Note: the PDK is modified. The flow below ran on IHP SG13G2 with a modified .lib file, in which the cells' delays, pin capacitances and power were randomly rescaled. The results are therefore not those of the original IHP SG13G2. The other PDK files (.lef, .gds, wire RC) are unchanged.

**src/rtl/adc_capture_buffer.sv**
```systemverilog
// adc_capture_buffer: captures a decimated record of DEPTH ADC samples after
// an arm pulse. It then serves the record as a HI/LO byte stream, one byte per
// host read request.
// Latency: the first write is DECIM cycles after arm. rd_byte is valid 2 cycles
// after entering READY and 2 cycles after each accepted rd_req.
// Backpressure: the host paces readout with rd_req and must wait for rd_valid.
// A rd_req made while rd_valid is low is dropped.
//
// Ports:
//   clk, rst         clock and synchronous active-high reset
//   adc              raw ADC code, asynchronous to clk; it is registered first
//   arm              one-cycle pulse that starts a capture (from IDLE or READY)
//   rd_req           one-cycle pulse: the host consumed rd_byte
//   rd_byte/rd_valid current readout byte and its qualifier
//   busy/done/count  capture status: done pulses on the final write
module adc_capture_buffer #(
  parameter int DEPTH = 256,
  parameter int DECIM = 48,
  parameter int ADC_W = 10
) (
  input  logic                     clk,
  input  logic                     rst,
  input  logic [ADC_W-1:0]         adc,
  input  logic                     arm,
  input  logic                     rd_req,
  output logic [7:0]               rd_byte,
  output logic                     rd_valid,
  output logic                     busy,
  output logic                     done,
  output logic [$clog2(DEPTH):0]   count
);

  localparam int AW = $clog2(DEPTH);
  localparam int DW = (DECIM > 1) ? $clog2(DECIM) : 1;

  localparam logic [1:0] S_IDLE    = 2'd0;
  localparam logic [1:0] S_CAPTURE = 2'd1;
  localparam logic [1:0] S_READY   = 2'd2;

  localparam logic [AW:0]   CNT_ONE  = 1;
  localparam logic [AW-1:0] PTR_ONE  = 1;
  localparam logic [AW-1:0] PTR_LAST = AW'(DEPTH - 1);
  localparam logic [DW-1:0] DIV_ONE  = 1;
  localparam logic [DW-1:0] DIV_LAST = DW'(DECIM - 1);

  logic [1:0]       state_q, state_d;
  logic [ADC_W-1:0] adc_q;
  logic [DW-1:0]    div_q, div_d;
  logic [AW-1:0]    wptr_q, wptr_d;
  logic [AW:0]      count_q, count_d;
  logic [AW-1:0]    rptr_q, rptr_d;
  logic             phase_q, phase_d;      // 0: HI byte, 1: LO byte
  logic             fin_q, fin_d;          // whole record consumed
  logic [1:0]       lat_q, lat_d;          // cycles left until rd_byte is refreshed
  logic [7:0]       rd_byte_q, rd_byte_d;
  logic             rd_valid_q, rd_valid_d;
  logic [ADC_W-1:0] rdata_q;
  logic [15:0]      samp16;

  logic             we;
  logic             last_wr;
  logic             rd_acc;

  logic [ADC_W-1:0] mem [DEPTH];

  assign we      = (state_q == S_CAPTURE) && (div_q == DIV_LAST);
  assign last_wr = we && (wptr_q == PTR_LAST);
  // arm takes priority over a read request in the same cycle
  assign rd_acc  = (state_q == S_READY) && rd_valid_q && !fin_q && rd_req && !arm;
  // zero-extend so the HI byte carries the sample bits above bit 7
  assign samp16  = 16'(rdata_q);

  always_comb begin
    state_d    = state_q;
    div_d      = div_q;
    wptr_d     = wptr_q;
    count_d    = count_q;
    rptr_d     = rptr_q;
    phase_d    = phase_q;
    fin_d      = fin_q;
    lat_d      = lat_q;
    rd_byte_d  = rd_byte_q;
    rd_valid_d = rd_valid_q;

    case (state_q)
      S_IDLE: begin
        if (arm) begin
          state_d = S_CAPTURE;
          div_d   = '0;
          wptr_d  = '0;
          count_d = '0;
        end
      end

      S_CAPTURE: begin
        div_d = (div_q == DIV_LAST) ? '0 : div_q + DIV_ONE;
        if (we) begin
          wptr_d  = wptr_q + PTR_ONE;
          count_d = count_q + CNT_ONE;
        end
        if (last_wr) begin
          state_d    = S_READY;
          rptr_d     = '0;
          phase_d    = 1'b0;
          fin_d      = 1'b0;
          lat_d      = 2'd2;
          rd_valid_d = 1'b0;
          rd_byte_d  = 8'hFF;
        end
      end

      S_READY: begin
        if (arm) begin
          state_d    = S_CAPTURE;
          div_d      = '0;
          wptr_d     = '0;
          count_d    = '0;
          lat_d      = 2'd0;
          rd_valid_d = 1'b0;
          rd_byte_d  = 8'hFF;
        end else if (lat_q != 2'd0) begin
          // rdata_q already holds mem[rptr_q] when lat_q reaches 1
          lat_d = lat_q - 2'd1;
          if (lat_q == 2'd1) begin
            rd_valid_d = 1'b1;
            rd_byte_d  = fin_q ? 8'hFF : (phase_q ? samp16[7:0] : samp16[15:8]);
          end
        end else if (rd_acc) begin
          if (phase_q) begin
            phase_d = 1'b0;
            if (rptr_q == PTR_LAST) fin_d  = 1'b1;
            else                    rptr_d = rptr_q + PTR_ONE;
          end else begin
            phase_d = 1'b1;
          end
          lat_d      = 2'd2;
          rd_valid_d = 1'b0;
        end
      end

      default: state_d = S_IDLE;
    endcase
  end

  always_ff @(posedge clk) begin
    adc_q <= adc;
    if (rst) begin
      state_q    <= S_IDLE;
      div_q      <= '0;
      wptr_q     <= '0;
      count_q    <= '0;
      rptr_q     <= '0;
      phase_q    <= 1'b0;
      fin_q      <= 1'b0;
      lat_q      <= 2'd0;
      rd_byte_q  <= 8'hFF;
      rd_valid_q <= 1'b0;
    end else begin
      state_q    <= state_d;
      div_q      <= div_d;
      wptr_q     <= wptr_d;
      count_q    <= count_d;
      rptr_q     <= rptr_d;
      phase_q    <= phase_d;
      fin_q      <= fin_d;
      lat_q      <= lat_d;
      rd_byte_q  <= rd_byte_d;
      rd_valid_q <= rd_valid_d;
    end
  end

  // Sample RAM without reset so it maps onto block RAM, with a registered read port.
  always_ff @(posedge clk) begin
    if (we) mem[wptr_q] <= adc_q;
    rdata_q <= mem[rptr_q];
  end

  assign rd_byte  = rd_byte_q;
  assign rd_valid = rd_valid_q;
  assign busy     = (state_q == S_CAPTURE);
  assign done     = last_wr && !rst;
  assign count    = count_q;

endmodule

```
**config.mk**
```make
export PLATFORM = ihp-sg13g2
export DESIGN_NAME = adc_capture_buffer
export DESIGN_NICKNAME = d
export VERILOG_FILES = /design/src/rtl/adc_capture_buffer.sv
export SDC_FILE = /design/constraint.sdc
export NUM_CORES = 2
export LEC_CHECK = 0
export ABC_CLOCK_PERIOD_IN_PS = 4340
export BUFFER_PORTS_ARGS = -buffer_cell sg13g2_buf_1
export CAP_MARGIN = 20
export CELL_PAD_IN_SITES_DETAIL_PLACEMENT = 1
export CELL_PAD_IN_SITES_GLOBAL_PLACEMENT = 2
export CORE_MARGIN = 20
export CORE_UTILIZATION = 54
export CTS_BUF_LIST = sg13g2_buf_8
export CTS_CLUSTER_DIAMETER = 100
export DETAILED_ROUTE_END_ITERATION = 10
export LIB_FILES = /design/modified/sg13g2_stdcell_typ_1p20V_25C.lib
export PLACE_DENSITY_LB_ADDON = 0.3
export SYNTH_ARGS = -nofsm -noshare
export SYNTH_HDL_FRONTEND = slang
export SYNTH_SLANG_ARGS = --single-unit
```
**constraint.sdc**
```tcl
create_clock -name clk -period 4.34 [get_ports clk]
set_clock_uncertainty 0.15 [all_clocks]
set_input_delay 0.868 -clock clk [delete_from_list [all_inputs] [get_ports clk]]
set_output_delay 0.868 -clock clk [all_outputs]
set_load 0.005 [all_outputs]
```
**ihp-sg13g2_excerpts/config.mk**
```make
# From ihp-sg13g2/config.mk (excerpt)
# A value set with ?= is a default, which the design's own settings replace.
export DONT_USE_CELLS += \
sg13g2_lgcp_1 \
sg13g2_sighold \
sg13g2_slgcp_1 \
sg13g2_dfrbp_2
export IO_PLACER_V ?= Metal2
export IO_PLACER_H ?= Metal3
export MIN_ROUTING_LAYER    ?= Metal2
export MAX_ROUTING_LAYER    ?= Metal5
```
**ihp-sg13g2_excerpts/tech.lef**
```lef
# From ihp-sg13g2/lef/sg13g2_tech.lef (excerpt)
LAYER Metal2
  TYPE ROUTING ;
  DIRECTION VERTICAL ;
  PITCH 0.48 ;
  WIDTH 0.20 ;
END Metal2
LAYER Metal3
  TYPE ROUTING ;
  DIRECTION HORIZONTAL ;
  PITCH 0.42 ;
  WIDTH 0.20 ;
END Metal3
LAYER Metal4
  TYPE ROUTING ;
  DIRECTION VERTICAL ;
  PITCH 0.48 ;
  WIDTH 0.20 ;
END Metal4
LAYER Metal5
  TYPE ROUTING ;
  DIRECTION HORIZONTAL ;
  PITCH 0.42 ;
  WIDTH 0.20 ;
END Metal5
# From ihp-sg13g2/lef/sg13g2_stdcell.lef (excerpt)
SITE CoreSite
  CLASS CORE ;
  SIZE 0.48 BY 3.78 ;
END CoreSite
```
**ihp-sg13g2_excerpts/setRC.tcl**
```tcl
# From ihp-sg13g2/setRC.tcl (excerpt)
# kohm/um and pF/um, for estimates until the routed wires are extracted.
set_layer_rc -layer Metal2 -resistance 2.53519E-03 -capacitance 1.69121E-04
set_layer_rc -layer Metal3 -resistance 1.54329E-03 -capacitance 1.82832E-04
set_layer_rc -layer Metal4 -resistance 6.31424E-04 -capacitance 1.66454E-04
set_layer_rc -layer Metal5 -resistance 6.84051E-04 -capacitance 8.57431E-05
set_wire_rc -signal -resistance 2.07259E-03 -capacitance 1.73072E-04
set_wire_rc -clock -resistance 2.48603E-03 -capacitance 1.44812E-04
```
**ihp-sg13g2_excerpts/modified/cells.lib**
```liberty
/* modified .lib: these are not the original PDK's values */
/* An excerpt, not the whole library; the values are the modified ones that the flow read. Cells:
   for some kinds of gate, the type with the most instances after synthesis. Some cells of the worst
   setup path after synthesis are included. Delay tables are given for some arcs of that path, cut
   to the rows and columns near its slews and loads. The other tables are samples, cut to their
   first index points. Other cells, attributes and tables are omitted. */
/* /design/modified/sg13g2_stdcell_typ_1p20V_25C.lib (modified) */
library (sg13g2_stdcell_typ_1p20V_25C) {
  delay_model : table_lookup;
  capacitive_load_unit (1,pf);
  leakage_power_unit : "1pW";
  time_unit : "1ns";
  voltage_unit : "1V";
  input_threshold_pct_fall : 50;
  input_threshold_pct_rise : 50;
  nom_voltage : 1.2;
  output_threshold_pct_fall : 50;
  output_threshold_pct_rise : 50;
  slew_lower_threshold_pct_fall : 20;
  slew_lower_threshold_pct_rise : 20;
  slew_upper_threshold_pct_fall : 80;
  slew_upper_threshold_pct_rise : 80;
  power_lut_template (POWER_7x7ds1) {
    variable_1 : input_transition_time;
    variable_2 : total_output_net_capacitance;
  }
  lu_table_template (TIMING_DELAY_7x7ds1) {
    variable_1 : input_net_transition;
    variable_2 : total_output_net_capacitance;
  }
  power_lut_template (passive_POWER_7x1ds1) {
    variable_1 : input_transition_time;
  }
  cell (sg13g2_a21oi_1) {
    area : 9.072;
    cell_leakage_power : 109.898;
    pin (Y) {
      direction : "output";
      function : "!((A1*A2)+B1)";
      timing () {
        related_pin : "A1";
        timing_sense : negative_unate;
        timing_type : combinational;
        cell_rise (TIMING_DELAY_7x7ds1) {
          index_1 ("0.0186, 0.0966");
          index_2 ("0.001, 0.0234");
          values ( \
            "0.0511321, 0.194786", \
            "0.0791861, 0.230167" \
          );
        }
      }
    }
    pin (A1) {
      direction : "input";
      capacitance : 0.00310434;
      rise_capacitance : 0.0030755;
      fall_capacitance : 0.00313318;
    }
    pin (A2) {
      direction : "input";
      capacitance : 0.00314097;
      rise_capacitance : 0.00318869;
      fall_capacitance : 0.00309325;
    }
    pin (B1) {
      direction : "input";
      capacitance : 0.00296464;
      rise_capacitance : 0.00303726;
      fall_capacitance : 0.00289202;
    }
  }
  cell (sg13g2_and2_1) {
    area : 9.072;
    cell_leakage_power : 97.7031;
    pin (X) {
      direction : "output";
      function : "(A*B)";
      timing () {
        related_pin : "A";
        timing_sense : positive_unate;
        timing_type : combinational;
        cell_rise (TIMING_DELAY_7x7ds1) {
          index_1 ("0.0186, 0.0966");
          index_2 ("0.001, 0.0234, 0.039");
          values ( \
            "0.0397785, 0.0810492, 0.107271", \
            "0.0590923, 0.100947, 0.127123" \
          );
        }
      }
    }
    pin (A) {
      direction : "input";
      capacitance : 0.00322905;
      rise_capacitance : 0.00323135;
      fall_capacitance : 0.00322674;
    }
    pin (B) {
      direction : "input";
      capacitance : 0.00322087;
      rise_capacitance : 0.00328866;
      fall_capacitance : 0.00315308;
    }
  }
  cell (sg13g2_buf_1) {
    area : 7.2576;
    cell_leakage_power : 165.475;
    pin (X) {
      direction : "output";
      function : "A";
      timing () {
        related_pin : "A";
        timing_sense : positive_unate;
        timing_type : combinational;
        cell_rise (TIMING_DELAY_7x7ds1) {
          index_1 ("0.0186, 0.0966, 0.174");
          index_2 ("0.001, 0.0234, 0.039");
          values ( \
            "0.0516889, 0.119928, 0.165247", \
            "0.0862933, 0.155197, 0.20059", \
            "0.10794, 0.17761, 0.222917" \
          );
        }
      }
      internal_power () {
        related_pin : "A";
        rise_power (POWER_7x7ds1) {
          index_1 ("0.0186, 0.0966, 0.174");
          index_2 ("0.001, 0.0234, 0.039");
          values ( \
            "0.00634301, 0.00679811, 0.00678642", \
            "0.00604179, 0.00641481, 0.00650006", \
            "0.00608395, 0.0063576, 0.00636717" \
          );
        }
      }
    }
    pin (A) {
      direction : "input";
      capacitance : 0.00187861;
      rise_capacitance : 0.00190297;
      fall_capacitance : 0.00185426;
    }
  }
  cell (sg13g2_dfrbpq_1) {
    area : 48.9888;
    cell_leakage_power : 581.988;
    pin (Q) {
      direction : "output";
      function : "IQ";
      timing () {
        related_pin : "CLK";
        timing_sense : non_unate;
        timing_type : rising_edge;
        cell_rise (TIMING_DELAY_7x7ds1) {
          index_1 ("0.0186, 0.0966, 0.174");
          index_2 ("0.001, 0.0234");
          values ( \
            "0.140681, 0.1994", \
            "0.174495, 0.233732", \
            "0.197597, 0.256725" \
          );
        }
      }
    }
    pin (CLK) {
      direction : "input";
      capacitance : 0.00312974;
      rise_capacitance : 0.00335537;
      fall_capacitance : 0.0028665;
      internal_power () {
        rise_power (passive_POWER_7x1ds1) {
          index_1 ("0.0186, 0.0966");
          values ( \
            "0.0154655, 0.0149247" \
          );
        }
      }
    }
    pin (D) {
      direction : "input";
      capacitance : 0.00160417;
      rise_capacitance : 0.00159277;
      fall_capacitance : 0.00161558;
    }
    pin (RESET_B) {
      direction : "input";
      capacitance : 0.00574793;
      rise_capacitance : 0.00575915;
      fall_capacitance : 0.00573857;
    }
    ff (IQ,IQN) {
      clear : "RESET_B'";
      clocked_on : "CLK";
      next_state : "D";
    }
  }
  cell (sg13g2_inv_1) {
    area : 5.4432;
    cell_leakage_power : 56.0728;
    pin (Y) {
      direction : "output";
      function : "!(A)";
      timing () {
        related_pin : "A";
        timing_sense : negative_unate;
        timing_type : combinational;
        cell_rise (TIMING_DELAY_7x7ds1) {
          index_1 ("0.0186, 0.0966");
          index_2 ("0.001, 0.0234, 0.039");
          values ( \
            "0.0121332, 0.0500892, 0.0756008", \
            "0.0235017, 0.0751536, 0.101682" \
          );
        }
      }
    }
    pin (A) {
      direction : "input";
      capacitance : 0.00260938;
      rise_capacitance : 0.00265647;
      fall_capacitance : 0.0025623;
    }
  }
  cell (sg13g2_mux2_1) {
    area : 18.144;
    cell_leakage_power : 273.436;
    pin (X) {
      direction : "output";
      function : "(!S*A0)+(S*A1)";
      timing () {
        related_pin : "A0";
        timing_sense : positive_unate;
        timing_type : combinational;
        cell_rise (TIMING_DELAY_7x7ds1) {
          index_1 ("0.0186, 0.0966, 0.174");
          index_2 ("0.001, 0.0234");
          values ( \
            "0.0676534, 0.128128", \
            "0.0980647, 0.158824", \
            "0.118759, 0.180283" \
          );
        }
      }
      internal_power () {
        related_pin : "S";
        rise_power (POWER_7x7ds1) {
          index_1 ("0.0186, 0.0966, 0.174");
          index_2 ("0.001, 0.0234");
          values ( \
            "0.00825986, 0.00860621", \
            "0.00817674, 0.00850552", \
            "0.00814835, 0.0084127" \
          );
        }
      }
    }
    pin (A0) {
      direction : "input";
      capacitance : 0.0030308;
      rise_capacitance : 0.00307708;
      fall_capacitance : 0.00298451;
    }
    pin (A1) {
      direction : "input";
      capacitance : 0.00314422;
      rise_capacitance : 0.00319032;
      fall_capacitance : 0.00309813;
    }
    pin (S) {
      direction : "input";
      capacitance : 0.00550484;
      rise_capacitance : 0.00555528;
      fall_capacitance : 0.00545439;
    }
  }
  cell (sg13g2_nand2_1) {
    area : 7.2576;
    cell_leakage_power : 87.7452;
    pin (Y) {
      direction : "output";
      function : "!(A*B)";
      timing () {
        related_pin : "A";
        timing_sense : negative_unate;
        timing_type : combinational;
        cell_rise (TIMING_DELAY_7x7ds1) {
          index_1 ("0.0186, 0.0966, 0.174");
          index_2 ("0.001, 0.0234");
          values ( \
            "0.0159026, 0.0608022", \
            "0.0305939, 0.0906591", \
            "0.0379255, 0.114316" \
          );
        }
      }
    }
    pin (A) {
      direction : "input";
      capacitance : 0.00256848;
      rise_capacitance : 0.0026056;
      fall_capacitance : 0.00253136;
    }
    pin (B) {
      direction : "input";
      capacitance : 0.00265053;
      rise_capacitance : 0.00275547;
      fall_capacitance : 0.00254558;
    }
  }
  cell (sg13g2_nor2_1) {
    area : 7.2576;
    cell_leakage_power : 62.1926;
    pin (Y) {
      direction : "output";
      function : "!(A+B)";
    }
    pin (A) {
      direction : "input";
      capacitance : 0.00370963;
      rise_capacitance : 0.00367486;
      fall_capacitance : 0.0037444;
    }
    pin (B) {
      direction : "input";
      capacitance : 0.00356125;
      rise_capacitance : 0.00365118;
      fall_capacitance : 0.00347131;
    }
  }
  cell (sg13g2_nor2b_1) {
    area : 9.072;
    pin (Y) {
      direction : "output";
      function : "!(A+!B_N)";
      timing () {
        related_pin : "A";
        timing_sense : negative_unate;
        timing_type : combinational;
        cell_fall (TIMING_DELAY_7x7ds1) {
          index_1 ("0.0186, 0.0966, 0.174");
          index_2 ("0.001, 0.0234, 0.039");
          values ( \
            "0.020553, 0.0692897, 0.101718", \
            "0.0404944, 0.112601, 0.147846", \
            "0.0512124, 0.144901, 0.186283" \
          );
        }
      }
    }
    pin (A) {
      direction : "input";
      capacitance : 0.00356665;
      rise_capacitance : 0.0036568;
      fall_capacitance : 0.00347649;
    }
    pin (B_N) {
      direction : "input";
      capacitance : 0.00276443;
      rise_capacitance : 0.00280128;
      fall_capacitance : 0.0027276;
    }
  }
  cell (sg13g2_o21ai_1) {
    area : 9.072;
    cell_leakage_power : 144.37;
    pin (Y) {
      direction : "output";
      function : "!((A1+A2)*B1)";
      timing () {
        related_pin : "A1";
        timing_sense : negative_unate;
        timing_type : combinational;
        cell_rise (TIMING_DELAY_7x7ds1) {
          index_1 ("0.0186, 0.0966");
          index_2 ("0.001, 0.0234, 0.039");
          values ( \
            "0.0421101, 0.140885, 0.20852", \
            "0.0600694, 0.1613, 0.229113" \
          );
        }
      }
    }
    pin (A1) {
      direction : "input";
      capacitance : 0.00387728;
      rise_capacitance : 0.00398381;
      fall_capacitance : 0.00377076;
    }
    pin (A2) {
      direction : "input";
      capacitance : 0.00384169;
      rise_capacitance : 0.00405667;
      fall_capacitance : 0.00362671;
    }
    pin (B1) {
      direction : "input";
      capacitance : 0.00369107;
      rise_capacitance : 0.00379456;
      fall_capacitance : 0.00358759;
    }
  }
  cell (sg13g2_or4_1) {
    area : 14.5152;
    cell_leakage_power : 189.887;
    pin (X) {
      direction : "output";
      function : "(A+B+C+D)";
      timing () {
        related_pin : "A";
        timing_sense : positive_unate;
        timing_type : combinational;
        cell_rise (TIMING_DELAY_7x7ds1) {
          index_1 ("0.0186, 0.0966");
          index_2 ("0.001, 0.0234, 0.039");
          values ( \
            "0.055391, 0.112497, 0.148728", \
            "0.0907166, 0.147697, 0.183941" \
          );
        }
      }
    }
    pin (A) {
      direction : "input";
      capacitance : 0.00261373;
      rise_capacitance : 0.00262703;
      fall_capacitance : 0.00260043;
    }
    pin (B) {
      direction : "input";
      capacitance : 0.00252212;
      rise_capacitance : 0.00255757;
      fall_capacitance : 0.00248668;
    }
    pin (C) {
      direction : "input";
      capacitance : 0.00248903;
      rise_capacitance : 0.00254052;
      fall_capacitance : 0.00243755;
    }
    pin (D) {
      direction : "input";
      capacitance : 0.00240611;
      rise_capacitance : 0.00251144;
      fall_capacitance : 0.00230079;
    }
  }
  cell (sg13g2_tiehi) {
    area : 7.2576;
    cell_leakage_power : 43.5496;
    pin (L_HI) {
      direction : "output";
      function : "1";
    }
  }
  cell (sg13g2_xor2_1) {
    area : 14.5152;
    cell_leakage_power : 251.351;
    pin (X) {
      direction : "output";
      function : "(A^B)";
      timing () {
        related_pin : "A";
        timing_sense : non_unate;
        timing_type : combinational;
        cell_rise (TIMING_DELAY_7x7ds1) {
          index_1 ("0.0186, 0.0966");
          index_2 ("0.001, 0.0234, 0.039");
          values ( \
            "0.0657733, 0.213547, 0.314757", \
            "0.0978204, 0.250619, 0.352158" \
          );
        }
      }
    }
    pin (A) {
      direction : "input";
      capacitance : 0.00700923;
      rise_capacitance : 0.00709265;
      fall_capacitance : 0.00692579;
    }
    pin (B) {
      direction : "input";
      capacitance : 0.00626544;
      rise_capacitance : 0.00636446;
      fall_capacitance : 0.00616643;
    }
  }
}
```
The following results are with the modified .lib, not the original.
======== Word level (Yosys, flattened, before mapping) ========
Memory sizes are Yosys's and may differ from the RTL's. A register that Yosys moved wholly into a read port is not among the register bits.
Cells that the tools add are included.
word-level totals
  bits in registers ....................... 56
  bits in writable memories ............... 2560
  input bits .............................. 14
  output and inout bits ................... 20
  word-level logic and storage cells ...... 109
  memories kept ........................... 1
operators by class
  add/subtract/negate cells ............... 5
  eq/ne operators ......................... 19
  mux-type cells .......................... 49
  reductions and logical operators ........ 24
memory list
  memory  depth  bits a word  rd ports  clocked after Yosys merged registers in  write ports  line  text
  mem     256    10           1         1                                        1            64    logic [ADC_W-1:0] mem [DEPTH];
operators by type and width
  cell                   number
  $mux W8                14
  $pmux W8 S2            3
  $mux W9                2
  $pmux W9 S2            1
  $add A8 B1 Y8 const B  2
  $eq A8 B8 Y1 const B   2
  $mux W1                16
  $reduce_and A7 Y1      2
  $mux W6                2
  $pmux W6 S2            1
  $mux W2                5
  $ne A2 B2 Y1 const B   5
  $add A9 B1 Y9 const B  1
  $ne A2 B1 Y1 const B   4
  $ne A4 B3 Y1 const B   2
  $pmux W2 S2            2
  $reduce_and A4 Y1      2
  $logic_and A1 B1 Y1    7
  $add A6 B1 Y6 const B  1
  $eq A6 B6 Y1 const B   1
  $ne A3 B2 Y1 const B   2
  $pmux W1 S2            3
  $reduce_and A3 Y1      2
  $reduce_bool A2 Y1     3
  other kinds (8)        12

======== Depth between registers and ports, before layout ========
  depth after elaboration ................. 9
  mapped depth ............................ 13
  mapped depth without buffers ............ 7

======== Worst setup path before layout ========
OpenSTA, ideal clock, no wires.
  path type ............................... input to output
  start ................................... in rst
  end ..................................... out done
  data arrival time ....................... 1181 ps
  required time ........................... 3322 ps
  setup slack ............................. 2141 ps
  cell stages on the path ................. 3
  buffers on the path ..................... 2
  cells stage by stage .................... buf_1 > buf_1 > nor2b_1
between the ends
  longest elaborated chain between the ends .. 2
ends and longest elaborated chain
  element              line  text
  from (decl)          22    input logic rst,
  $logic_not A1 Y1     181   assign done = last_wr && !rst;
  $logic_and A1 B1 Y1  181
  to (decl)            29    output logic done,
Every way passes these cells.

======== The excerpt's cells in the synthesized netlist ========
instances and area
  cell              number  total area (µm²)
  dfrbpq_1          2626    128644.6
  mux2_1            2564    46521.2
  buf_1             344     2496.6
  nand2_1           238     1727.3
  nor2_1            150     1088.6
  a21oi_1           103     934.4
  o21ai_1           80      725.8
  and2_1            43      390.1
  nor2b_1           23      208.7
  inv_1             13      70.8
  or4_1             5       72.6
  xor2_1            2       29.0
  tiehi             1       7.3
  other types (28)  1769    43237.0
  all cells         7961    226154.0

======== Slew, load and delay along the worst setup path after synthesis ========
OpenSTA, ideal clock, no wires.
launch
  path type ............................... input to output
  input arrival ........................... 0.8680 ns
arc by arc
  cell     arc     edge in and out  input slew (ns)  fanout  output load (pF)  arc delay (ns)
  buf_1    A to X  rise to rise     0.0000           8       0.0205            0.1027
  buf_1    A to X  rise to rise     0.0956           10      0.0235            0.1551
  nor2b_1  A to Y  rise to fall     0.1086           1       0.0050            0.0556
end of the path
  data arrival time ....................... 1.1814 ns
  required time ........................... 3.3220 ns
  setup slack ............................. 2.1406 ns

The following results are with the modified .lib, not the original.
==> flow_metrics.tcl <==
set metrics [dict create \
    worstSetupStartpointType "register" \
    cts_setup_buffers 0 \
    report.final.slew_viol_count 0 \
    cts_sinks 2626 \
    metal4_length_mm 12.7 \
    ctsHoldBuffers 0 \
    routabilityCongestion 0.487 \
    drv_fanout 3 \
    dieHeight_um 687 \
    synth-seq-cells 2626 \
    cts_buffers 410 \
    die_area_um2 472000 \
    crit_path_max_fanout 8 \
    ctsLongestPathBuffers 4 \
    grt_pass1_vias 79700 \
    synth_area_leaders "dfrbpq_1 (57%), mux2_1 (21%), mux4_1 (12%), buf_4 (1.8%), buf_8 (1.8%)" \
    clock_latency_ns 0.57 \
    drive_gt1_frac 0.0592 \
    cp-startpoint "rptr_q[0]$_SDFFE_PP0P_" \
    n_tap_cell 0 \
    arrival_ns 3.69 \
    syn_inst 7961 \
    die_width_um 687 \
    synth_area_leader_cell "dfrbpq_1" \
    cts_resized 0 \
    grtUsageTotal 0.132 \
    yosysSeqAreaShare 0.569 \
    whs_ns 0.128 \
    endpoint_kind "register" \
    worst_pin_slew_ns 1.12 \
    max-vdd-ir-drop_mv 4.73 \
    initial_core_util 0.544 \
    grt_pass1_wl_mm 711 \
    worstSetupPathType "register to register" \
    clk_pin_slew_ns 0.04 \
    rr_worst_depth 9 \
    reg2reg_to "rdata_q[2]$_DFF_P_" \
    power_density_nw_per_um2 243 \
    rr_startpoint "rptr_q[0]$_SDFFE_PP0P_" \
    antenna_found_initial 9 \
    io_pins 34 \
    p_leak_nw 9240 \
    setup_violations 0 \
    synth_top_area_share 0.569 \
    core_area_um2 415000 \
    fin_setup_tns_ns 0 \
    status "finished with violations" \
    drt-initial-drc-count 3780 \
    finalCritPeriodShare 0.783 \
    gr-total-overflow 0 \
    hold_viol 0 \
    p_total_mw 61.1 \
    vias 72400 \
    drc 0 \
    multi_input_area_um2 84600 \
    post_drt_wl_per_cell_um 44.6 \
    routed_wl_mm 500 \
    slew-limit-headroom 0.552 \
    first_pass_iters 4 \
    regToRegSetupSlack_ns 0.94 \
    maxCapViolations 0 \
    postRouteAntennaNets 0 \
    row_count 170 \
    dp_hpwl_mm 386 \
    wl_metal3_mm 227 \
    avgSynthCellArea_um2 28.4 \
    crit_end "rdata_q[2]$_DFF_P_" \
    root_buffer "buf_8" \
    syn_to_final_growth_pct 11.0 \
    vias_per_cell 6.45 \
    metal2_length_mm 260 \
    synth-warning-count 1 \
    port_buffers 33 \
    cts_tree "done" \
    grt_max_degree 17 \
    rsz0062_at_grt "no" \
    fin_nets 11200 \
    period_minus_slack_ns 3.40 \
    fmax_ghz 0.294 \
    ff_latch_area_um2 129000 \
    htree_num_levels 6 \
    required_ns 4.63 \
    synthDistinctLibCells 41 \
    violations "fanout limit" \
    fill_cells 22600 \
    syn_area_um2 226000 \
    min_path_type "register to register" \
]
## metrics by stage
step	area (um^2)	utilization	instances	setup WS (ns)
floorplan	245000	-	10600	2.14
global placement	241000	0.579	10800	1.05
detailed placement	241000	0.579	10800	1.03
CTS	251000	0.604	11200	1.02
global route	251000	0.604	11200	0.864
finish	251000	0.604	11200	0.940
## layer usage
metal,global-route usage,share of wire,up-vias
Metal5,0.000382,0.00092,-
Metal4,0.00437,0.025,23
Metal3,0.219,0.45,1194
Metal2,0.315,0.52,35200
Metal1,-,-,35900
## cells by family (layout without fill, tap and decap cells)
| kind of cell | after synthesis | count (layout) | synth area share |
|---|---|---|---|
| other | 1 | 2635 | 0.0000321 |
| AO/OA/AOI/OAI | 264 | 264 | 0.0116 |
| flip-flops | 2626 | 2626 | 0.569 |
| AND/OR/NAND/NOR | 751 | 751 | 0.0290 |
| XOR/XNOR | 3 | 3 | 0.000193 |
| buffers and inverters | 963 | 1589 | 0.0569 |
| multiplexers | 3353 | 3353 | 0.333 |
## worst min path at each step
stage / from / endpoint / cells past startpoint
6_report: rd_byte[4]$_SDFFE_PP1P_ / rd_byte[4]$_SDFFE_PP1P_ / 2
5_1_grt: adc[9] / adc_q[9]$_DFF_P_ / 1
4_1_cts: adc[5] / adc_q[5]$_DFF_P_ / 1
3_5_place_dp: mem[118][2]$_DFFE_PP_ / mem[118][2]$_DFFE_PP_ / 1
3_3_place_gp: rd_byte[7]$_SDFFE_PP1P_ / rd_byte[7]$_SDFFE_PP1P_ / 2
2_1_floorplan: mem[118][2]$_DFFE_PP_ / mem[118][2]$_DFFE_PP_ / 1
## synthesized netlist by cell type
cell and instances:
o21ai_1 80, inv_1 13, and3_1 2, nand2_1 238, or3_1 4, xor2_1 2
nand2b_1 52, nor2b_1 23, nor4_2 1, nor2b_2 1, mux4_1 724, a21oi_1 103
buf_2 124, buf_8 169, buf_1 344, or4_1 5, tiehi 1, and2_1 43
nand2b_2 2, or2_1 5, and4_1 5, nor3_1 25, nand4_1 26, dfrbpq_1 2626
nand3_1 29, inv_4 1, mux2_1 2564, nor2_2 45, buf_4 282, dlygate4sd2_1 9
nor3_2 3, a221oi_1 21, buf_16 21, a22oi_1 51, nand2_2 64, nand3b_1 14
nor2_1 150, nor4_1 14, mux2_2 65, a21o_1 9, xnor2_1 1
## area by class of cell
cell class	instances	area share
repair buffers	1136	0.0331
diodes	9	0.000195
clock inverters	2	0.0000939
inverters	14	0.000325
multi-input cells	4371	0.337
tie cells	2626	0.0759
flip-flops and latches	2626	0.512
clock buffers	437	0.0410
## layout by cell type, fill, tap and decap left out, types with 43 or more instances in the layout
master    synthesis  routed
buf_8           169     437
dfrbpq_1       2626    2626
and2_1           43      43
a21oi_1         103     103
nand2_2          64      64
nand2b_1         52      52
mux2_1         2564    2564
buf_1           344    1092
o21ai_1          80      80
nand2_1         238     238
mux2_2           65      65
nor2_1          150     150
nor2_2           45      45
buf_2           124      44
tiehi             1    2626
mux4_1          724     724
a22oi_1          51      51
## critical path, cell delays in order (launching register included)
cell and delay [ns]:
dfrbpq_1 0.34, buf_2 0.30, buf_1 0.38, buf_1 0.47, mux4_1 0.24, mux4_1 0.21
o21ai_1 0.12, nor4_1 0.58, a21oi_1 0.32, a22oi_1 0.14
## report_power, final
part | total [mW] | internal [mW] | switching, mW
logic | 0.703 | 0.0737 | 0.628
registers | 45.8 | 45.8 | 0.0171
clock network | 14.6 | 8.25 | 6.39
total | 61.1 | 54.1 | 7.03
## registers in the layout (all words and copies together) (netlist names)
name / cells
count: 9
wptr_q: 8
fin_q: 1
state_q: 2
phase_q: 1
lat_q: 2
rptr_q: 8
rd_byte: 8
mem: 2560
rdata_q: 10
adc_q: 10
rd_valid: 1
div_q: 6
(Power assumes the default switching activity.)
